## config.mk

```make
export PLATFORM = ihp-sg13g2
export DESIGN_NAME = edram_bank
export DESIGN_NICKNAME = d
export VERILOG_FILES = /design/src/rtl/edram_pkg.sv /design/src/rtl/edram_array.sv /design/src/rtl/edram_bank.sv
export SDC_FILE = /design/constraint.sdc
export NUM_CORES = 2
export LEC_CHECK = 0
export ABC_AREA = 1
export BUFFER_PORTS_ARGS = -buffer_cell sg13g2_buf_2
export CAP_MARGIN = 20
export CORE_UTILIZATION = 40
export CTS_BUF_LIST = sg13g2_buf_2
export DETAILED_ROUTE_END_ITERATION = 10
export SETUP_SLACK_MARGIN = 0.2
export SLEW_MARGIN = 40
export SYNTH_ARGS = -nofsm -noshare
export SYNTH_HDL_FRONTEND = slang
export SYNTH_SLANG_ARGS = --single-unit
```

## constraint.sdc

```tcl
create_clock -name clk -period 3.6 [get_ports clk]
set_clock_uncertainty 0.2 [all_clocks]
set_input_delay 0 -clock clk [delete_from_list [all_inputs] [get_ports clk]]
set_output_delay 0 -clock clk [all_outputs]
set_load 0.03 [all_outputs]
```

## src/rtl/edram_pkg.sv

```systemverilog
// Shared defaults and state encoding for the eDRAM bank model.
package edram_pkg;

    localparam int DEF_ADDR_WIDTH = 6;
    localparam int DEF_DATA_WIDTH = 16;
    localparam int DEF_CNT_WIDTH  = 4;
    localparam int DEF_MEM_LAT    = 2;

    typedef enum logic [1:0] {
        IDLE   = 2'd0,
        ACCESS = 2'd1,
        DONE   = 2'd2
    } bank_state_t;

endpackage

```

## src/rtl/edram_array.sv

```systemverilog
// Storage for the eDRAM bank: data words, per-entry read counters and,
// when EDRAM_BANK_PARITY_EN is defined, one even-parity bit per word.
// A read commit decrements the entry's counter in the same edge it
// returns the word; an exhausted entry returns zero and flags err.
module edram_array
    import edram_pkg::*;
#(
    parameter int ADDR_WIDTH = DEF_ADDR_WIDTH,
    parameter int DATA_WIDTH = DEF_DATA_WIDTH,
    parameter int CNT_WIDTH  = DEF_CNT_WIDTH
) (
    input  logic                  clk,
    input  logic                  nrst,
    input  logic                  wr_en,
    input  logic                  rd_en,
    input  logic [ADDR_WIDTH-1:0] addr,
    input  logic [DATA_WIDTH-1:0] wdata,
    input  logic [CNT_WIDTH-1:0]  wcount,
    output logic [DATA_WIDTH-1:0] rd_data,
    output logic                  rd_valid,
    output logic                  consumed,
    output logic [ADDR_WIDTH-1:0] consumed_addr,
    output logic                  err
);

    localparam int DEPTH = 2 ** ADDR_WIDTH;
    localparam logic [CNT_WIDTH-1:0] CNT_ONE = {{(CNT_WIDTH-1){1'b0}}, 1'b1};

    logic [DATA_WIDTH-1:0] data_mem [DEPTH];
    logic [CNT_WIDTH-1:0]  cnt_mem  [DEPTH];
    logic                  cnt_zero;
    logic                  par_bad;

    assign cnt_zero = (cnt_mem[addr] == '0);

`ifdef EDRAM_BANK_PARITY_EN
    logic par_mem [DEPTH];

    // Parity bit written alongside each data word (not reset, like the data).
    always_ff @(posedge clk) begin
        if (wr_en) begin
            par_mem[addr] <= ^wdata;
        end
    end

    assign par_bad = ((^data_mem[addr]) != par_mem[addr]);
`else
    assign par_bad = 1'b0;
`endif

    // Data words are never reset; contents survive nrst.
    always_ff @(posedge clk) begin
        if (wr_en) begin
            data_mem[addr] <= wdata;
        end
    end

    // Read counters: load on write, saturating decrement on read (never below 0).
    always_ff @(posedge clk or negedge nrst) begin
        if (!nrst) begin
            for (int i = 0; i < DEPTH; i++) begin
                cnt_mem[i] <= '0;
            end
        end else if (wr_en) begin
            cnt_mem[addr] <= wcount;
        end else if (rd_en && !cnt_zero) begin
            cnt_mem[addr] <= cnt_mem[addr] - CNT_ONE;
        end
    end

    // Registered read response and status pulses for a read commit.
    always_ff @(posedge clk or negedge nrst) begin
        if (!nrst) begin
            rd_data       <= '0;
            rd_valid      <= 1'b0;
            consumed      <= 1'b0;
            consumed_addr <= '0;
            err           <= 1'b0;
        end else begin
            rd_valid <= rd_en;
            consumed <= 1'b0;
            err      <= 1'b0;
            if (rd_en) begin
                if (cnt_zero) begin
                    rd_data <= '0;
                    err     <= 1'b1;
                end else begin
                    rd_data <= data_mem[addr];
                    err     <= par_bad;
                    if (cnt_mem[addr] == CNT_ONE) begin
                        consumed      <= 1'b1;
                        consumed_addr <= addr;
                    end
                end
            end
        end
    end

endmodule

```

## src/rtl/edram_bank.sv

```systemverilog
// eDRAM bank controller: accepts one read or write, waits MEM_LAT edges,
// commits it to edram_array, then waits in DONE until both requests drop
// so that a held request is executed only once.
// Optional feature: define EDRAM_BANK_PARITY_EN to add per-word parity
// checking on reads.
module edram_bank
    import edram_pkg::*;
#(
    parameter int ADDR_WIDTH = DEF_ADDR_WIDTH,
    parameter int DATA_WIDTH = DEF_DATA_WIDTH,
    parameter int CNT_WIDTH  = DEF_CNT_WIDTH,
    parameter int MEM_LAT    = DEF_MEM_LAT
) (
    input  logic                  clk,
    input  logic                  nrst,
    input  logic                  ram_ren,
    input  logic                  ram_wen,
    input  logic [ADDR_WIDTH-1:0] ram_addr,
    input  logic [DATA_WIDTH-1:0] ram_data,
    input  logic [CNT_WIDTH-1:0]  ram_count,
    output logic [DATA_WIDTH-1:0] rd_data,
    output logic                  rd_valid,
    output logic                  consumed,
    output logic [ADDR_WIDTH-1:0] consumed_addr,
    output logic                  busy,
    output logic                  err
);

    // lat_cnt counts 0..MEM_LAT-1, so four bits cover the full 1..15 range.
    localparam logic [3:0] LAT_LAST = 4'(MEM_LAT - 1);

    bank_state_t           state;
    logic [3:0]            lat_cnt;
    logic                  op_wr;
    logic [ADDR_WIDTH-1:0] op_addr_p0;
    logic [DATA_WIDTH-1:0] op_data_p0;
    logic [CNT_WIDTH-1:0]  op_count_p0;
    logic                  err_req;
    logic                  arr_err;
    logic                  commit;
    logic                  start;

    assign start  = (state == IDLE) && (ram_ren || ram_wen);
    assign commit = (state == ACCESS) && (lat_cnt == LAT_LAST);

    // Control FSM with registered busy and illegal-request error pulse.
    always_ff @(posedge clk or negedge nrst) begin
        if (!nrst) begin
            state   <= IDLE;
            lat_cnt <= '0;
            op_wr   <= 1'b0;
            busy    <= 1'b0;
            err_req <= 1'b0;
        end else begin
            err_req <= 1'b0;
            case (state)
                IDLE: begin
                    if (ram_ren || ram_wen) begin
                        lat_cnt <= '0;
                        busy    <= 1'b1;
                        if (ram_ren && ram_wen) begin
                            err_req <= 1'b1;
                            state   <= DONE;
                        end else begin
                            op_wr <= ram_wen;
                            state <= ACCESS;
                        end
                    end
                end
                ACCESS: begin
                    lat_cnt <= lat_cnt + 4'd1;
                    if (lat_cnt == LAT_LAST) begin
                        state <= DONE;
                    end
                end
                DONE: begin
                    if (!ram_ren && !ram_wen) begin
                        state <= IDLE;
                        busy  <= 1'b0;
                    end
                end
                default: begin
                    state <= IDLE;
                    busy  <= 1'b0;
                end
            endcase
        end
    end

    // Operand capture at acceptance; later input changes are ignored.
    always_ff @(posedge clk) begin
        if (start) begin
            op_addr_p0  <= ram_addr;
            op_data_p0  <= ram_data;
            op_count_p0 <= ram_count;
        end
    end

    edram_array #(
        .ADDR_WIDTH (ADDR_WIDTH),
        .DATA_WIDTH (DATA_WIDTH),
        .CNT_WIDTH  (CNT_WIDTH)
    ) u_array (
        .clk           (clk),
        .nrst          (nrst),
        .wr_en         (commit && op_wr),
        .rd_en         (commit && !op_wr),
        .addr          (op_addr_p0),
        .wdata         (op_data_p0),
        .wcount        (op_count_p0),
        .rd_data       (rd_data),
        .rd_valid      (rd_valid),
        .consumed      (consumed),
        .consumed_addr (consumed_addr),
        .err           (arr_err)
    );

    assign err = err_req || arr_err;

endmodule

```

==> flow_summary.json <==
{
  "p_switching_mw": 14.03,
  "crit_required_ns": 4.14,
  "peakVddDrop_mv": 10.53,
  "stdcell_count": 10980,
  "hp-start": "u_array.cnt_mem[198]",
  "worst_pin_slew_ns": 0.8375,
  "hold_path.class": "flop to flop",
  "place_inst": 10250,
  "endpoint_kind": "flop",
  "p_int_mw": 28.79,
  "finalSetupViolCount": 0,
  "pwr-share-comb_pct": 29.1,
  "rr_worst_depth": 20,
  "synthCells": 8767,
  "cts_tree": "done",
  "power_mw": 42.83,
  "area_delta_synth_final_pct": 12.74,
  "rows": 149,
  "avgSynthCellArea_sq_um": 14.60,
  "drv_fanout": 1,
  "antenna_found_initial": 2,
  "dp_slack_ns": 0.3165,
  "place_congestion": 0.5153,
  "synth_commonest_cells": "nand2_1, dfrbpq_1, o21ai_1, a21oi_1, nor2_1",
  "crit_start": "op_addr_p0[2]",
  "core_sq_mm": 0.3182,
  "grt_first_pass_wirelength_mm": 484.4,
  "port_buffers": 55,
  "via_per_inst": 5.947,
  "worst_slack_ns": 0.3188,
  "pwr-share-seq_pct": 55.4,
  "overflow": 0,
  "synth_cell_type_count": 33,
  "failed_checks": "fanout limit",
  "period_needed_ns": 3.281,
  "fmax_ghz": 0.3048,
  "min_path_cells": 2,
  "fin_util_pct": 45.35,
  "drv_slew": 0,
  "status": "finished with violations",
  "num_antenna_cells": 0,
  "post-route-period-util_pct": 91.15,
  "drc_errors": 0,
  "cp_max_fo": 8,
  "path_clk_slew_ns": 0.06,
  "critPathKind": "flop to flop",
  "tapCellCount": 0,
  "ys_top_cells_by_area": "dfrbpq_1, nand2_1, o21ai_1",
  "grtUsageTotal_pct": 11.48,
  "cts_max_level": 6,
  "max_cap_violations": 0,
  "swShare_pct": 32.76,
  "num_vias": 65270,
  "hold_violations": 0,
  "synth_top_area_share_pct": 51.52,
  "die_h_microns": 600.7,
  "power_frac_clock_pct": 15.4,
  "r2r_start": "op_addr_p0[2]",
  "die_x_microns": 600.7,
  "dr.pass1.iters": 7,
  "clock_latency_ns": 0.90,
  "critPathArrivalTime_ns": 3.82,
  "yosys_register_bits": 1346,
  "die-area_sq_mm": 0.3608,
  "clock_path_buffers": 4,
  "drt_iter0_drc": 4148,
  "fillers": 19550,
  "grt_pass1_vias": 63990,
  "syn_area_sq_mm": 0.1280,
  "drive_gt1_share_pct": 10.46,
  "cts_made_buffers": 409,
  "root_buffer": "buf_2",
  "synth_most_common_cell": "nand2_1",
  "start_util_pct": 40.23,
  "dp_hpwl_mm": 253.8,
  "antenna_left": 0,
  "maxSlewHeadroom_pct": 66.60,
  "ys_warn_count": 1,
  "synth-seq-area-share_pct": 51.52,
  "finalSetupTns_ns": 0,
  "layout.nets": 10800,
  "p_leak_nw": 11320,
  "wl_per_cell_microns": 30.18,
  "synthFlopType": "dfrbpq_1",
  "cts_num_sinks": 1346,
  "drt-total-wl_mm": 331.2,
  "worst_setup_path_start_kind": "flop",
  "power.density_mw_per_mm2": 296.8,
  "grt_max_degree": 17,
  "synth_top_area_cell": "dfrbpq_1",
  "num_io_pins": 56,
  "rsz0062_at_grt": "no"
}
## worst paths after layout
| kind | to | slack, ns |
|---|---|---|
| worst min register to register | u_array.cnt_mem[198] | 0.1 |
| worst max-delay path | u_array.cnt_mem[92] | 0.32 |
| max in group asynchronous | u_array.rd_data[0] | 1.58 |
| min in group asynchronous | u_array.cnt_mem[213] | 0.37 |
| worst max register to register | u_array.cnt_mem[92] | 0.32 |
| worst min-delay path | u_array.cnt_mem[198] | 0.1 |
## per-layer routing
metal   vias to the layer above  share of wire [%]  track usage [%]  wire length, microns
Metal4                       43                5.5           0.4728                 18120
Metal1                    32470                  -                -                     -
Metal2                    30370                 46            25.72                153800
Metal3                     2387                 48            20.16                159000
Metal5                        -              0.092                0                   306
## sequential cells by signal (all words and copies together) (netlist names), named ones only
| register | cells |
|---|---|
| u_array.data_mem | 1024 |
| err_req | 1 |
| lat_cnt | 4 |
| state | 2 |
| u_array.cnt_mem | 256 |
| op_addr_p0 | 6 |
| op_count_p0 | 4 |
| u_array.err | 1 |
| u_array.consumed_addr | 6 |
| op_data_p0 | 16 |
| u_array.rd_data | 16 |
| busy | 1 |
| u_array.rd_valid | 1 |
| op_wr | 1 |
| u_array.consumed | 1 |
## critical path, cell delays in order, from the launching register on
cell,delay (ns)
dfrbpq_1,0.28
buf_1,0.23
nor2_2,0.17
nand2_1,0.07
buf_1,0.21
buf_1,0.24
o21ai_1,0.09
nor2_1,0.07
nand2_1,0.07
nand2_1,0.05
nand2_2,0.05
nor2_2,0.07
nand2_2,0.06
nor2_2,0.10
nand3_1,0.14
nand2_2,0.17
buf_2,0.24
buf_1,0.29
a21oi_1,0.20
nand2b_1,0.08
nand2_1,0.06
## through the flow
step | instance area (sq um) | hold WS [ns]
floorplan | 135700 | -0.1030
global placement | 137600 | -0.03034
detailed placement | 137600 | -0.03222
CTS | 144200 | 0.04456
global route | 144300 | 0.01141
finish | 144300 | 0.09855
## kinds of logic after synthesis
family	synth area share [%]
DFF	51.52
AOI/OAI and AO/OA	17.82
buffers and inverters	9.224
other	0.005670
xor gates and xnor gates	0.01134
and+or+nand+nor	21.35
muxes	0.07088
## final cells by class
type,instances,area (sq um),share of cell area [%]
Clock inverter,180,1034,0.7167
Sequential cell,1346,65940,45.69
Multi-Input combinational cell,5871,50250,34.82
Timing Repair Buffer,1303,11150,7.725
Inverter,786,4342,3.009
Clock buffer,433,3928,2.722
Tie cell,1056,7664,5.311
## layout by cell type (no fill, tap or decap), types with 7 or more instances in the layout
master and instances:
a21o_1 7, a21oi_1 1038, a21oi_2 45, a22oi_1 114, and2_1 9, buf_1 1004
buf_2 590, buf_4 19, buf_8 21, dfrbpq_1 1346, dlygate4sd3_1 102, inv_1 921
inv_2 41, nand2_1 1676, nand2_2 379, nand2b_1 71, nand3_1 376, nand3b_1 18
nor2_1 775, nor2_2 40, nor2b_1 7, nor3_1 35, nor3_2 7, o21ai_1 1257
tiehi 1056
## power by group through the flow
stage	Combinational, mW	Clock, mW	Sequential, mW
floorplan	7.40	0	23.6
global placement	11.9	0	24.0
detailed placement	12.0	0	24.1
CTS	12.3	6.49	23.7
global route	13.7	7.24	23.8
finish	12.5	6.62	23.7
## timing repair
| action | 4_1_cts | 5_1_grt |
|---|---|---|
| hold buffers | 101 | 1 |
| hold endpoints to repair | 250 | 1 |
| resized for setup | 0 | 3 |
| setup buffers | 0 | 6 |
| endpoints found under the setup margin | 0 | 260 |
Note: power is estimated with default switching activity, not from simulation.
